<file path="src/rtl/spike_time_decoder.sv">
// spike_time_decoder
//   Converts the first rising edge on a rising-edge-coded spike line into its
//   arrival time, in aclk cycles counted from gamma_start (time 0). A gamma
//   cycle with no edge yields the infinity code GAMMA_CYCLE_WIDTH with
//   no_spike set. Results are queued in a small FIFO and handed out on a
//   valid/ready interface.
//
// Ports
//   aclk          clock
//   grst_n        asynchronous active-low reset
//   gamma_start   one-cycle pulse marking time 0 of a gamma cycle
//   spike_in      aclk-synchronous spike line, rising-edge coded
//   out_valid     FIFO head valid
//   out_ready     consumer accepts head when out_valid & out_ready
//   out_time      arrival time of head entry (0 when empty)
//   out_no_spike  head entry is the infinity code (0 when empty)
//   overflow      sticky: a result was dropped because the FIFO was full
//   overflow_clr  clears overflow (a same-cycle drop wins)
module spike_time_decoder #(
  parameter int GAMMA_CYCLE_WIDTH = 16,
  parameter int VALUE_WIDTH       = $clog2(GAMMA_CYCLE_WIDTH) + 1,
  parameter int FIFO_DEPTH        = 2
) (
  input  logic                   aclk,
  input  logic                   grst_n,
  input  logic                   gamma_start,
  input  logic                   spike_in,
  output logic                   out_valid,
  input  logic                   out_ready,
  output logic [VALUE_WIDTH-1:0] out_time,
  output logic                   out_no_spike,
  output logic                   overflow,
  input  logic                   overflow_clr
);

  localparam int PTR_W = $clog2(FIFO_DEPTH);
  localparam int LVL_W = PTR_W + 1;

  localparam logic [VALUE_WIDTH-1:0] LAST_CNT  = VALUE_WIDTH'(GAMMA_CYCLE_WIDTH - 1);
  localparam logic [VALUE_WIDTH-1:0] INF_CODE  = VALUE_WIDTH'(GAMMA_CYCLE_WIDTH);
  localparam logic [VALUE_WIDTH-1:0] FIRST_CNT = VALUE_WIDTH'(1);
  localparam logic [LVL_W-1:0]       FULL_LVL  = LVL_W'(FIFO_DEPTH);

  localparam logic [1:0] S_IDLE  = 2'd0;
  localparam logic [1:0] S_ARMED = 2'd1;
  localparam logic [1:0] S_DONE  = 2'd2;

  logic [1:0]             state_q, state_d;
  logic [VALUE_WIDTH-1:0] cnt_q, cnt_d;
  logic                   spike_prev_q;
  logic                   spike_edge;

  logic                   push;
  logic [VALUE_WIDTH-1:0] push_time;
  logic                   push_ns;

  logic [VALUE_WIDTH-1:0] time_mem_q [FIFO_DEPTH];
  logic                   ns_mem_q   [FIFO_DEPTH];
  logic [PTR_W-1:0]       rd_ptr_q, wr_ptr_q;
  logic [LVL_W-1:0]       level_q, level_d;
  logic                   overflow_q, overflow_d;
  logic                   pop, full, wr_en, drop;

  assign spike_edge = spike_in & ~spike_prev_q;

  // cnt_q holds the time of the current cycle; the gamma_start cycle is
  // time 0, so the first counting cycle after it is loaded with 1.
  always_comb begin
    state_d   = state_q;
    cnt_d     = cnt_q;
    push      = 1'b0;
    push_time = '0;
    push_ns   = 1'b0;
    if (gamma_start) begin
      // Restart has priority; an aborted cycle produces no result, and an
      // edge coincident with gamma_start is time 0 of the new cycle.
      cnt_d = FIRST_CNT;
      if (spike_edge) begin
        state_d = S_DONE;
        push    = 1'b1;
      end else begin
        state_d = S_ARMED;
      end
    end else begin
      case (state_q)
        S_ARMED: begin
          if (spike_edge) begin
            push      = 1'b1;
            push_time = cnt_q;
          end else if (cnt_q == LAST_CNT) begin
            push      = 1'b1;
            push_time = INF_CODE;
            push_ns   = 1'b1;
          end
          if (cnt_q == LAST_CNT) begin
            state_d = S_IDLE;
            cnt_d   = '0;
          end else begin
            state_d = spike_edge ? S_DONE : S_ARMED;
            cnt_d   = cnt_q + 1'b1;
          end
        end
        S_DONE: begin
          if (cnt_q == LAST_CNT) begin
            state_d = S_IDLE;
            cnt_d   = '0;
          end else begin
            cnt_d = cnt_q + 1'b1;
          end
        end
        S_IDLE: ;
        default: begin
          state_d = S_IDLE;
          cnt_d   = '0;
        end
      endcase
    end
  end

  always_ff @(posedge aclk or negedge grst_n) begin
    if (!grst_n) begin
      state_q      <= S_IDLE;
      cnt_q        <= '0;
      spike_prev_q <= 1'b0;
    end else begin
      state_q      <= state_d;
      cnt_q        <= cnt_d;
      spike_prev_q <= spike_in;
    end
  end

  // Result FIFO. A pop frees a slot in the same cycle, so push+pop when full
  // is accepted rather than dropped.
  assign pop   = (level_q != '0) & out_ready;
  assign full  = (level_q == FULL_LVL);
  assign wr_en = push & (~full | pop);
  assign drop  = push & full & ~pop;

  always_comb begin
    level_d = level_q;
    case ({wr_en, pop})
      2'b10:   level_d = level_q + 1'b1;
      2'b01:   level_d = level_q - 1'b1;
      default: level_d = level_q;
    endcase
  end

  assign overflow_d = drop | (overflow_q & ~overflow_clr);

  always_ff @(posedge aclk or negedge grst_n) begin
    if (!grst_n) begin
      rd_ptr_q   <= '0;
      wr_ptr_q   <= '0;
      level_q    <= '0;
      overflow_q <= 1'b0;
    end else begin
      level_q    <= level_d;
      overflow_q <= overflow_d;
      if (wr_en) wr_ptr_q <= wr_ptr_q + 1'b1;
      if (pop)   rd_ptr_q <= rd_ptr_q + 1'b1;
    end
  end

  // Storage needs no reset: the head is masked whenever the FIFO is empty.
  always_ff @(posedge aclk) begin
    if (wr_en) begin
      time_mem_q[wr_ptr_q] <= push_time;
      ns_mem_q[wr_ptr_q]   <= push_ns;
    end
  end

  assign out_valid    = (level_q != '0);
  assign out_time     = out_valid ? time_mem_q[rd_ptr_q] : '0;
  assign out_no_spike = out_valid ? ns_mem_q[rd_ptr_q] : 1'b0;
  assign overflow     = overflow_q;

endmodule

</file>
<file path="config.mk">
export PLATFORM = asap7
export DESIGN_NAME = spike_time_decoder
export DESIGN_NICKNAME = d
export VERILOG_FILES = /design/src/rtl/spike_time_decoder.sv
export SDC_FILE = /design/constraint.sdc
export NUM_CORES = 1
export LEC_CHECK = 0
export ABC_AREA = 1
export BUFFER_PORTS_ARGS = -buffer_cell BUFx2_ASAP7_75t_R
export CELL_PAD_IN_SITES_DETAIL_PLACEMENT = 1
export CELL_PAD_IN_SITES_GLOBAL_PLACEMENT = 1
export CORE_UTILIZATION = 47
export CORNER = WC
export DETAILED_ROUTE_END_ITERATION = 6
export PLACE_DENSITY = 0.81
export REMOVE_ABC_BUFFERS = 1
export SLEW_MARGIN = 30
export SYNTH_ARGS = -nofsm -noshare
export SYNTH_HDL_FRONTEND = slang
export SYNTH_SLANG_ARGS = --single-unit
</file>
<file path="constraint.sdc">
# times in ps, capacitances in fF
create_clock -name aclk -period 500 [get_ports aclk]
set_input_delay 50 -clock aclk [delete_from_list [all_inputs] [get_ports aclk]]
set_output_delay 50 -clock aclk [all_outputs]
set_load 0.5 [all_outputs]
</file>
# Word level (Yosys, flattened, before mapping)
# Memories as Yosys holds them, arrays and structs flattened.
# Cells that the tools add are included.
# W data, S select, Z words.
dict set report word_totals {
  ff_bits 13
  ram_bits 12
  input_bits 6
  word_cells 64
  memories 2
}
dict set report op_classes {
  n_eq_ne 8
  reduce_logical 5
  mux 25
  n_addsub 5
  n_bitwise 12
}
# memory depth width rd rd_ports_with_merged_regs write_ports line
set mem_list {}
lappend mem_list {time_mem_q 2 5 1 0 1 57} ;# logic [VALUE_WIDTH-1:0] time_mem_q [FIFO_DEPTH];
lappend mem_list {ns_mem_q 2 1 1 0 1 58} ;# logic ns_mem_q [FIFO_DEPTH];
# operator n
set op_table {}
lappend op_table {{$mux W5} 7}
lappend op_table {{$mux W1} 11}
lappend op_table {{$pmux W5 S2} 1}
lappend op_table {{$mux W2} 4}
lappend op_table {{$and A1 B1 Y1} 6}
lappend op_table {{$eq A2 B2 Y1 const B} 3}
lappend op_table {{$pmux W2 S3} 1}
lappend op_table {{$add A5 B1 Y5 const B} 1}
lappend op_table {{$eq A5 B4 Y1 const B} 1}
lappend op_table {{$eq A2 B1 Y1 const B} 2}
lappend op_table {{$not A1 Y1} 4}
lappend op_table {{$pmux W2 S2} 1}
lappend op_table {{$reduce_bool A2 Y1} 2}
lappend op_table {{$ne A3 B3 Y1 const B} 1}
lappend op_table {{$add A1 B1 Y1 const B} 2}
lappend op_table {{$add A2 B1 Y2 const B} 1}
lappend op_table {{$logic_not A2 Y1} 1}
lappend op_table {{$ne A2 B2 Y1 const B} 1}
lappend op_table {{$or A1 B1 Y1} 2}
lappend op_table {{$reduce_and A2 Y1} 1}
lappend op_table {{$reduce_or A2 Y1} 1}
lappend op_table {{$sub A2 B1 Y2 const B} 1}

# Depth between registers and ports, before layout
# Gate-level depths: netlist of the first run.
dict set report logic_depth {
  ltp_word 8
  depth_mapped 8
}

# Least setup slack after synthesis of the first run
# Ideal clock, no wire load.
dict set report synth_path {
  path_kind {register to register}
  start {register cnt_q[0]}
  end {memory ns_mem_q[0]}
  path_slack_ps 126.6
  n_path_buf 1
  period_less_slack_ps 373.4
  setup_time_ps 29.9
  stages_incl_launch_ff 8
  arrival_ps 343.6
  cell_sequence {DFFASRHQNx1 -> NOR2x2 -> NAND3x1 -> AOI21x1 -> OAI21x1 -> BUFx6f -> OAI21x1 -> OAI21x1}
}
dict set report synth_between {
  elab_chain_len 8
  elab_cells_between_ends 11
}
# item line
set synth_lines {}
lappend synth_lines {{start, declared} 49} ;# logic [VALUE_WIDTH-1:0] cnt_q, cnt_d;
lappend synth_lines {{start signal, assigned} 127} ;# cnt_q <= cnt_d;
lappend synth_lines {{$eq A5 B4 Y1 *} 90} ;# end else if (cnt_q == LAST_CNT) begin
lappend synth_lines {{$mux W1 *} 90}
lappend synth_lines {{$mux W1} 87} ;# if (spike_edge) begin
lappend synth_lines {{$mux W1} 85} ;# case (state_q)
lappend synth_lines {{$mux W1} 74} ;# if (gamma_start) begin
lappend synth_lines {{$and A1 B1 Y1} 136} ;# assign wr_en = push & (~full | pop);
lappend synth_lines {{$mux W1} 166} ;# if (wr_en) begin
lappend synth_lines {{$mux W1 (not written as such)} 168} ;# ns_mem_q[wr_ptr_q] <= push_ns;
lappend synth_lines {{end, declared} 58}
# Every way passes the cells marked *; elsewhere a longest branch is shown, timed or not.

# Final worst setup path of the first run
dict set report layout_path {
  start {register level_q[0]}
  end {output out_time[1]}
}
dict set report layout_between {
  elab_chain_len 2
}
# item line
set layout_lines {}
lappend layout_lines {{start, declared} 60} ;# logic [LVL_W-1:0] level_q, level_d;
lappend layout_lines {{start signal, assigned} 157} ;# level_q <= level_d;
lappend layout_lines {{$reduce_bool A2 Y1} 172} ;# assign out_valid = (level_q != '0);
lappend layout_lines {{$mux W5} 173} ;# assign out_time = out_valid ? time_mem_q[rd_ptr_q] : '0;
lappend layout_lines {{end, declared} 30} ;# output logic [VALUE_WIDTH-1:0] out_time,
# No other way between the ends.

==> metrics.md, run 1 <==
| Metric | Value |
|---|---|
| DRT iter0 DRCs | `7` |
| Ports | `14` |
| Minimum hold slack | `13.8 ps` |
| Dpl hpwl | `297 um` |
| Top delay family on crit path | `flip-flops` |
| Final setup TNS | `0 ps` |
| Number of global-route vias before repair | `1,458` |
| Global-route wire length before repair | `646 um` |
| Post-CTS Setup Bufs | `0` |
| Total Power | `0.123 mW` |
| Setup Crit Path Kind | `reg2out` |
| Bufs on Longest Clock Path | `2` |
| Fin crit period | `451 ps` |
| WP data required | `450 ps` |
| Routed M4 length | `19 um` |
| Die Wd | `8.67 um` |
| Dpl cells | `226` |
| Max transition margin | `62.5%` |
| Period utilisation layout | `90.1%` |
| CTS hold repair buffers | `6` |
| Max Fclk | `2220 MHz` |
| Area Growth Syn to Fin | `16.4%` |
| GR peak layer | `M3` |
| Slew @ Worst Pin | `120 ps` |
| Clock Pin Slew Worst Setup and Hold Paths | `69 ps` |
| WL final | `372 um` |
| Worst setup EP type | `output port` |
| DRC errors left | `0` |
| Primary FF master, synth | `DFFASRHQNx1` |
| Max VDD drop | `0.00107 V` |
| Max-slew violations | `0` |
| Most common cell in the netlist | `OAI21x1` |
| # setup viols final | `0` |
| Largest net degree at the start of global routing | `15` |
| PD cells | `5040 mW/mm2` |
| Yosys warning total | `1` |
| CTS sink count | `25` |
| CP Max Fanout | `8` |
| GRT M3 Usage | `14.7%` |
| Pleak | `256 nW` |
| Asr flop ratio synth | `52.0%` |
| Worst Clk Skew | `9.27 ps` |
| Worst hold path type | `in2async` |
| Routed wl M3 | `202 um` |
| Starting Density | `48.6%` |
| Most frequent CP cell | `OA21x2` |
| Grt M4 use | `1.62%` |
| DIE AREA | `75.2 um2` |
| Buffers on Ports | `13` |
| RSZ-0062 raised after global routing | `false` |
| Cts bufs inserted | `3` |
| CP bufs+invs | `1` |
| Area leader, netlist | `DFFASRHQNx1` |
| Post-CTS resize count | `0` |
| # diodes | `0` |
| Ranking of synthesized cells by area | `DFFASRHQNx1, DFFHQNx1, OAI21x1, OA21x2, INVx1` |
| CTS tree | `built` |
| CP max stage cell | `DFFASRHQNx1` |
| Nets@finish | `195` |
| Core area | `43.0 um2` |
| Hold Violations, Final | `0` |
| Die Span Y | `8.67 um` |
| Worst-Skew Late Latency | `76 ps` |
| Via count | `1,379` |
| GR Util M2 | `13.8%` |
| Ratio of cells with drive above 1 in the final layout | `31.4%` |
| CP arrival | `401 ps` |
| Routability cong. | `0.483` |
| Root buffer cell | `BUFx2` |
| Per-cell routed wire length | `1.58 um` |
| First-pass DRT Iterations | `4` |
| Status | `complete, no violations` |
| CP max stage delay | `136 ps` |
| Post-Layout Cell Count | `236` |
| Worst path cell trace | `NAND2x1, OA21x2, OA21x2, BUFx2` |
| Mean Syn Cell Area | `0.134 um2` |
| Vias/cell | `5.84` |
| Post-synth top cells | `OAI21x1, INVx1, OA21x2` |
| Area share of the largest cell type after synthesis | `23.5%` |
| Crit start category | `flip-flop` |
| Total gr overflow | `0` |
| Syn Std Cell Area | `20.9 um2` |
| Wl on M2 | `140 um` |
| Post-synth cell types | `27` |
| Synthesis-stage register bit count | `25` |
| H-tree level count | `1` |
| Synthesized instance count | `156` |
| Antenna-violating nets left | `0` |
| Standard-cell row count | `24` |
| Tot GR Track Use | `6.65%` |
| Seq/Total Area, Yosys | `40.3%` |
| Max_cap viols | `0` |
==> flip-flops by register name, indices dropped and copies added, names as in the netlist <==
signal and count:
spike_prev_q 1, time_mem_q 10, rd_ptr_q 1, cnt_q 5
level_q 2, state_q 2, wr_ptr_q 1, overflow 1
ns_mem_q 2
==> layer usage <==
metal  vias up  share of wire (%)
M1         553                  -
M2         776                 38
M6           0                  0
M7           -                  0
M3          40                 54
M4          10                5.1
M5           0                2.4
==> worst paths after layout <==
check / startpoint / depth (start not counted) / end / slack, ps
setup / recovery: level_q[0] / 4 / out_time[1] / 49
hold / removal: grst_n / 3 / cnt_q[3] / 14
setup reg to reg: cnt_q[0] / 7 / ns_mem_q[0] / 69
hold reg to reg: overflow / 1 / overflow / 83
max in group asynchronous: grst_n / 3 / level_q[1] / 450
min in group aclk: out_ready / 4 / level_q[1] / 20
==> per-stage QoR <==
step,instance area [um2],setup WS (ps),utilization (%)
after floorplan,21.0,93.6,-
after global routing,24.4,26.6,56.6
after global placement,23.5,92.5,54.6
final,24.4,49.4,56.6
after CTS,24.4,47.7,56.6
after detailed placement,23.5,80.8,54.6
==> kinds of logic (layout without fill, tap and decap cells) <==
family	count (synthesis)	after routing	share of synthesized area (%)
flip-flops	25	25	40.3
XOR/XNOR	3	3	2.30
other	1	13	0.209
AND/OR/NAND/NOR	35	35	18.4
AO/OA/AOI/OAI	56	56	29.8
buffers and inverters	36	56	9.05
==> where the power goes <==
part / leakage (nW) / switching [mW] / internal (mW)
clock network: 7.07 / 0.0141 / 0.0115
registers: 58.5 / 0.00629 / 0.0473
logic: 191 / 0.0255 / 0.0178
==> cells in the final DEF (no fill, tap or decap) <==
master / Yosys / final
NAND2x1: 5 / 5
AND3x1: 5 / 5
INVx1: 25 / 25
XOR2x2: 2 / 2
NAND3x2: 2 / 2
OAI22x1: 1 / 1
NOR2x2: 2 / 2
INVx2: 6 / 6
OAI21x1: 30 / 30
AO22x1: 2 / 2
BUFx10: 0 / 1
NAND2x2: 1 / 1
AND2x2: 4 / 4
XNOR2x2: 1 / 1
NOR2x1: 8 / 8
OA21x2: 14 / 14
BUFx2: 3 / 24
OA211x2: 1 / 1
AOI21x1: 3 / 3
DFFHQNx1: 12 / 12
NAND3x1: 2 / 2
OR3x1: 5 / 5
AND2x4: 1 / 1
DFFASRHQNx1: 13 / 13
TIEHIx1: 1 / 13
AO21x1: 5 / 5
==> worst register-to-register path: stages (launching register included) <==
cell and delay (ps):
DFFASRHQNx1 135, NOR2x2 48, NAND3x1 45, AOI21x1 37, OAI21x1 23, BUFx2 70
OAI21x1 34, OAI21x1 16
==> layout make-up <==
class / count / area [um2]
multi-input combinational: 94 / 10.6
tie: 13 / 0.569
fill: 317 / 18.7
tap: 48 / 1.40
timing repair buffer: 21 / 1.53
sequential: 25 / 8.43
clock buffer: 4 / 0.423
inverter: 31 / 1.44
No activity file was read; power rests on OpenSTA's default activity.
==> run 2, diff against run 1 <==
--- a/config.mk
+++ b/config.mk
@@ -13,7 +13,6 @@
 export CORNER = WC
 export DETAILED_ROUTE_END_ITERATION = 6
 export PLACE_DENSITY = 0.81
-export REMOVE_ABC_BUFFERS = 1
 export SLEW_MARGIN = 30
 export SYNTH_ARGS = -nofsm -noshare
 export SYNTH_HDL_FRONTEND = slang
==> run 2 against run 1 <==
Compared with the run above: global-route usage down 0.37 points; clock power shrank 23%; register-to-register slack worse by 16 ps; flip-flop and latch count did not move; largest power group unchanged; non-clock buffer count decreased by 1; via count down 4.3%; utilization decreased by 0.47 points; largest cell class unchanged; critical path depth up 2; routed wire length decreased by 5.9%; critical endpoint is now ns_mem_q[1].
==> metrics.md, run 2 (same netlist as run 1, synthesis figures left out) <==
| Metric | Value |
|---|---|
| WL final | `350 um (-5.9%)` |
| CP max stage cell | `DFFASRHQNx1` |
| Most frequent cells in the layout | `OAI21x1, INVx1, BUFx2` |
| Fin crit period | `447 ps (-3.51 ps)` |
| Worst hold path type | `in2async` |
| # diodes | `0 (unchanged)` |
| Root buffer cell | `BUFx2` |
| Commonest non-fill, non-tap cell in the layout | `OAI21x1` |
| Starting Density | `48.6% (unchanged)` |
| Setup Crit Path Kind | `reg2reg` |
| Number of flip-flops in the largest register | `10 (unchanged)` |
| Bufs on Longest Clock Path | `2 (unchanged)` |
| Total Power | `0.116 mW (-5.4%)` |
| Top reg by flops | `time_mem_q` |
| Nets@finish | `194 (-0.51%)` |
| PD cells | `4800 mW/mm2 (-4.6%)` |
| Most frequent CP cell | `OAI21x1` |
| # setup viols final | `0 (unchanged)` |
| Antenna-violating nets left | `0 (unchanged)` |
| Dpl hpwl | `286 um (-3.7%)` |
| RR Endpoint | `ns_mem_q[1]` |
| Period utilisation layout | `89.4% (-0.70 points)` |
| Hold Violations, Final | `0 (unchanged)` |
| FILL cells | `326 (+2.8%)` |
| Pre-CTS setup slack | `58.5 ps (-22.2 ps)` |
| Via count | `1,320 (-4.3%)` |
| Clock Pin Slew Worst Setup and Hold Paths | `66 ps (-4 ps)` |
| DRC errors left | `0 (unchanged)` |
| Max Fclk | `2240 MHz (+0.79%)` |
| Post-CTS Setup Bufs | `0 (unchanged)` |
| Largest net degree at the start of global routing | `14 (-1)` |
| Tot GR Track Use | `6.28% (-0.37 points)` |
| Per-cell routed wire length | `1.49 um (-5.5%)` |
| WP data required | `550 ps (+100 ps)` |
| Max-slew violations | `0 (unchanged)` |
| Number of global-route vias before repair | `1,348 (-7.5%)` |
| Area Growth Syn to Fin | `15.4%` |
| Reg-to-Reg Start | `cnt_q[0]` |
| Total gr overflow | `0 (unchanged)` |
| Max transition margin | `37.9% (-25 points)` |
| Worst setup EP type | `flip-flop` |
| Post-Layout Cell Count | `235 (-0.42%)` |
| Post-CTS resize count | `0 (unchanged)` |
| Slew @ Worst Pin | `199 ps (+78.7 ps)` |
| Crit start category | `flip-flop` |
| First-pass DRT Iterations | `2 (-2)` |
| Standard-cell row count | `24 (unchanged)` |
| Vias/cell | `5.62 (-3.9%)` |
| RSZ-0062 raised after global routing | `false` |
| Routability cong. | `0.481 (-0.60%)` |
| Minimum hold slack | `15.4 ps (+1.66 ps)` |
| CP arrival | `497 ps (+97 ps)` |
| Global-route wire length before repair | `615 um (-4.8%)` |
| CP max stage delay | `134 ps (-2 ps)` |
| R2r setup slk | `53 ps (-16 ps)` |
| Die Wd | `8.67 um (unchanged)` |
| Worst-Skew Late Latency | `73 ps (-2 ps)` |
| R2r worst-path depth | `6 (-1)` |
| CP Max Fanout | `13 (+5)` |
| H-tree level count | `1 (unchanged)` |
| Ratio of cells with drive above 1 in the final layout | `31.0% (-0.37 points)` |
| Status | `complete, no violations` |
| Worst Clk Skew | `9.09 ps (-0.186 ps)` |
| Final worst setup slack | `52.9 ps (+3.51 ps)` |
| Biggest registers after layout | `time_mem_q x10, cnt_q x5` |
| Ports | `14 (unchanged)` |
| DIE AREA | `75.2 um2 (unchanged)` |
| Cts bufs inserted | `3 (unchanged)` |
| Core area | `43.0 um2 (unchanged)` |
| Worst path cell trace | `NOR2x2, NAND3x1, AOI21x1, OAI21x1, OAI21x1, OAI21x1` |
| Die Span Y | `8.67 um (unchanged)` |
| DRT iter0 DRCs | `18 (+11)` |
| Buffers on Ports | `13 (unchanged)` |
| CTS sink count | `25 (unchanged)` |
| Dpl cells | `225 (-0.44%)` |
| Max_cap viols | `0 (unchanged)` |
| Pleak | `252 nW (-1.7%)` |
| Final setup TNS | `0 ps (unchanged)` |
| Max VDD drop | `0.00115 V (+7.6%)` |
| CTS tree | `built` |
## run 2: what timing repair did
item / CTS / global route
hold buffers: 6 / 0
endpoints found under the setup margin: 0 / 0
endpoints found under the hold margin: 15 / 0
## run 2: area by class of cell
cell class	count	area, um2	share of cell area (%)
repair buffers	20	1.46	6.03
well taps	48	1.40	5.79
tie cells	13	0.569	2.35
clock buffers	4	0.292	1.21
inverters	31	1.44	5.97
multi-input cells	94	10.6	43.8
flip-flops and latches	25	8.43	34.9
## run 2: worst max path at each step
stage	startpoint	end	slack (ps)	depth (start not counted)
final	cnt_q[0]	ns_mem_q[1]	53	6
after CTS	level_q[0]	out_time[1]	54	4
after global placement	cnt_q[0]	wr_ptr_q	72	5
after global routing	cnt_q[0]	time_mem_q[1][3]	35	6
after floorplan	cnt_q[0]	ns_mem_q[0]	127	7
after detailed placement	cnt_q[0]	wr_ptr_q	59	5
## run 2: where the power goes
| part | internal [mW] | switching [mW] |
|---|---|---|
| clock | 0.00637 | 0.0133 |
| sequential | 0.0472 | 0.00610 |
| combinational | 0.0177 | 0.0251 |
| total | 0.0714 | 0.0445 |
## run 2: worst max-delay path: cells and delay by family (launching register included)
kind	cells	cell delay [ps]
AOI/OAI and AO/OA	4	195
DFF	1	134
and+or+nand+nor	2	91
## run 2: per-stage QoR
step                utilization, %  cell area, um2
CTS                           56.1            24.2
detailed placement            54.4            23.4
finish                        56.1            24.2
global placement              54.4            23.4
global route                  56.1            24.2
floorplan                        -            21.5
## run 2: metal layers
metal  wire, um  vias to the layer above  track usage [%]
M2          135                      726             13.5
M5            8                        0             1.70
M3          185                       36             13.7
M1            -                      551                -
M7            0                        -                0
M4           19                        7             1.40
M6            0                        0                0
==> run 3, diff against run 2 <==
--- a/config.mk
+++ b/config.mk
@@ -5,14 +5,13 @@
 export SDC_FILE = /design/constraint.sdc
 export NUM_CORES = 1
 export LEC_CHECK = 0
-export ABC_AREA = 1
 export BUFFER_PORTS_ARGS = -buffer_cell BUFx2_ASAP7_75t_R
 export CELL_PAD_IN_SITES_DETAIL_PLACEMENT = 1
 export CELL_PAD_IN_SITES_GLOBAL_PLACEMENT = 1
-export CORE_UTILIZATION = 47
+export CORE_UTILIZATION = 48
 export CORNER = WC
 export DETAILED_ROUTE_END_ITERATION = 6
-export PLACE_DENSITY = 0.81
+export PLACE_DENSITY = 0.82
 export SLEW_MARGIN = 30
 export SYNTH_ARGS = -nofsm -noshare
 export SYNTH_HDL_FRONTEND = slang
==> run 3 against run 2 <==
Compared with the run above: cell count shrank 5.5%; flip-flop and latch count is the same; critical endpoint is now out_time[4]; maximum frequency grew 2.0%; largest cell class unchanged; design area shrank 0.78%; routed wire length grew 6.0%; critical path type is now reg2out; combinational power grew 20%; total power grew 24%; first-iteration DRC count grew to 2.7 times the previous value.
==> metrics.md, run 3 <==
| Metric | Value |
|---|---|
| Status | `complete, no violations` |
| CP arrival | `388 ps (-109 ps)` |
| Max VDD drop | `0.00127 V (+11%)` |
| Area leader, netlist | `DFFASRHQNx1` |
| Top reg by flops | `time_mem_q` |
| CP max stage delay | `149 ps (+14 ps)` |
| Bufs on Longest Clock Path | `2 (unchanged)` |
| DRT iter0 DRCs | `48 (+30)` |
| Routability cong. | `0.481 (+0.10%)` |
| Pre-CTS setup slack | `77.0 ps (+18.5 ps)` |
| Routed M4 length | `18 um (-5.3%)` |
| Max-slew violations | `0 (unchanged)` |
| CTS tree | `built` |
| Synthesis-stage register bit count | `25 (unchanged)` |
| Final setup TNS | `0 ps (unchanged)` |
| Hold Violations, Final | `0 (unchanged)` |
| Total Power | `0.144 mW (+24%)` |
| Die Span Y | `8.74 um (+0.71%)` |
| Ports | `14 (unchanged)` |
| Period utilisation layout | `87.6% (-1.8 points)` |
| Ratio of cells with drive above 1 in the final layout | `34.5% (+3.5 points)` |
| Clock Pin Slew Worst Setup and Hold Paths | `62 ps (-3 ps)` |
| Buffers on Ports | `13 (unchanged)` |
| Syn Std Cell Area | `21.8 um2 (+4.0%)` |
| Root buffer cell | `BUFx2` |
| CTS sink count | `25 (unchanged)` |
| Vias/cell | `6.30 (+12%)` |
| Post-Layout Cell Count | `222 (-5.5%)` |
| Minimum hold slack | `15.0 ps (-0.403 ps)` |
| Slew @ Worst Pin | `174 ps (-25.0 ps)` |
| Dpl cells | `212 (-5.8%)` |
| Wl on M2 | `144 um (+6.7%)` |
| # diodes | `0 (unchanged)` |
| Post-synth top cells | `INVx1, OAI21x1, DFFASRHQNx1` |
| Per-cell routed wire length | `1.67 um (+12%)` |
| Asr flop ratio synth | `52.0% (unchanged)` |
| R2r setup slk | `65 ps (+12 ps)` |
| Tot GR Track Use | `6.28% (about the same)` |
| RSZ-0062 raised after global routing | `false` |
| Primary FF master, synth | `DFFASRHQNx1` |
| RR Endpoint | `overflow` |
| Commonest non-fill, non-tap cell in the layout | `BUFx2` |
| Post-synth cell types | `36 (+33%)` |
| Worst path cell trace | `NAND2x1, OA211x2, BUFx2` |
| Area share of the largest cell type after synthesis | `22.6% (-0.91 points)` |
| Seq/Total Area, Yosys | `38.7% (-1.6 points)` |
| Pleak | `241 nW (-4.4%)` |
| Dpl hpwl | `295 um (+3.1%)` |
| Routed wl M3 | `200 um (+8.1%)` |
| Standard-cell row count | `24 (unchanged)` |
| Final worst setup slack | `61.9 ps (+8.96 ps)` |
| Max_cap viols | `0 (unchanged)` |
| Antenna-violating nets left | `0 (unchanged)` |
| Most frequent cells in the layout | `BUFx2, INVx1, OAI21x1` |
| CP Max Fanout | `9 (-4)` |
| Worst setup EP type | `output port` |
| PD cells | `6010 mW/mm2 (+25%)` |
| Final core occ | `55.2% (-0.89 points)` |
| Yosys warning total | `1 (unchanged)` |
| Post-CTS Setup Bufs | `0 (unchanged)` |
| Via count | `1,398 (+5.9%)` |
| Global-route wire length before repair | `623 um (+1.3%)` |
| Biggest registers after layout | `time_mem_q x10, cnt_q x5` |
| Worst hold path type | `in2async` |
| Max transition margin | `45.7% (+7.8 points)` |
| Core area | `43.4 um2 (+0.81%)` |
| WP data required | `450 ps (-100 ps)` |
| Worst-Skew Late Latency | `73 ps (about the same)` |
| Cts bufs inserted | `3 (unchanged)` |
| Largest net degree at the start of global routing | `14 (unchanged)` |
| Reg-to-Reg Start | `cnt_q[1]` |
| CP max stage cell | `DFFASRHQNx1` |
| Die Wd | `8.74 um (+0.71%)` |
| Fin crit period | `438 ps (-8.96 ps)` |
| Mean Syn Cell Area | `0.142 um2 (+6.1%)` |
| DIE AREA | `76.3 um2 (+1.4%)` |
| WL final | `371 um (+6.0%)` |
| Starting Density | `50.2% (+1.6 points)` |
| Number of flip-flops in the largest register | `10 (unchanged)` |
| Design Area, Final | `24.0 um2 (-0.78%)` |
| R2r worst-path depth | `4 (-2)` |
| Total gr overflow | `0 (unchanged)` |
| # setup viols final | `0 (unchanged)` |
| Nets@finish | `181 (-6.7%)` |
| Crit start category | `flip-flop` |
| Setup Crit Path Kind | `reg2out` |
| Area Growth Syn to Fin | `10.0%` |
| Ranking of synthesized cells by area | `DFFASRHQNx1, DFFHQNx1, OAI21x1, OA31x2, NAND2x1` |
| First-pass DRT Iterations | `2 (unchanged)` |
| DRC errors left | `0 (unchanged)` |
| Number of global-route vias before repair | `1,376 (+2.1%)` |
| Placed instance area | `23.2 um2 (-0.81%)` |
| Max Fclk | `2280 MHz (+2.0%)` |
| H-tree level count | `1 (unchanged)` |
| Worst Clk Skew | `7.11 ps (-1.97 ps)` |
| Synthesized instance count | `153 (-1.9%)` |
-- run 3: repair_timing --
action	4_1_cts	5_1_grt
hold endpoints to repair	15	0
gates resized for setup	0	0
hold buffers	6	0
-- run 3: worst max-delay path: cells and delay by family, from the launching register on --
family	cells	cell delay [ps]
simple gates	1	79
compound gates	1	57
buf+inv	1	28
flops	1	149
-- run 3: layout make-up --
| cell class | count | area, um2 |
|---|---|---|
| clock buffer | 4 | 0.292 |
| fill | 315 | 19.4 |
| inverter | 14 | 0.612 |
| multi-input combinational | 97 | 11.1 |
| sequential | 25 | 8.43 |
| tap | 48 | 1.40 |
| tie | 13 | 0.569 |
| timing repair buffer | 21 | 1.53 |
-- run 3: how the worst max path moves through the flow --
stage	start	end	cells after the start
after floorplan	cnt_q[0]	level_q[0]	6
after global placement	cnt_q[1]	overflow	4
after detailed placement	cnt_q[1]	overflow	4
after CTS	level_q[0]	out_time[3]	3
after global routing	level_q[0]	out_time[2]	3
final	level_q[0]	out_time[4]	3
-- run 3: logic make-up (layout without fill, tap and decap cells) --
| kind of cell | count (synthesis) | count (layout) | synth area share [%] |
|---|---|---|---|
| and+or+nand+nor | 51 | 51 | 24.1 |
| other | 1 | 13 | 0.201 |
| AOI/OAI and AO/OA | 43 | 43 | 24.8 |
| DFF | 25 | 25 | 38.7 |
| xor gates and xnor gates | 3 | 3 | 2.28 |
| buffers and inverters | 30 | 39 | 9.97 |
-- run 3: routing by layer --
metal	GRT usage [%]	vias to the layer above	part of all wire, %
M4	1.55	7	4.9
M1	-	560	-
M2	13.2	798	39
M6	0	0	0
M7	0	-	0
M5	2.24	0	2.4
M3	13.5	33	54
-- run 3: power breakdown --
part	switching, mW	internal [mW]
clock	0.0132	0.00637
combinational	0.0245	0.0268
sequential	0.0136	0.0594
total	0.0513	0.0926
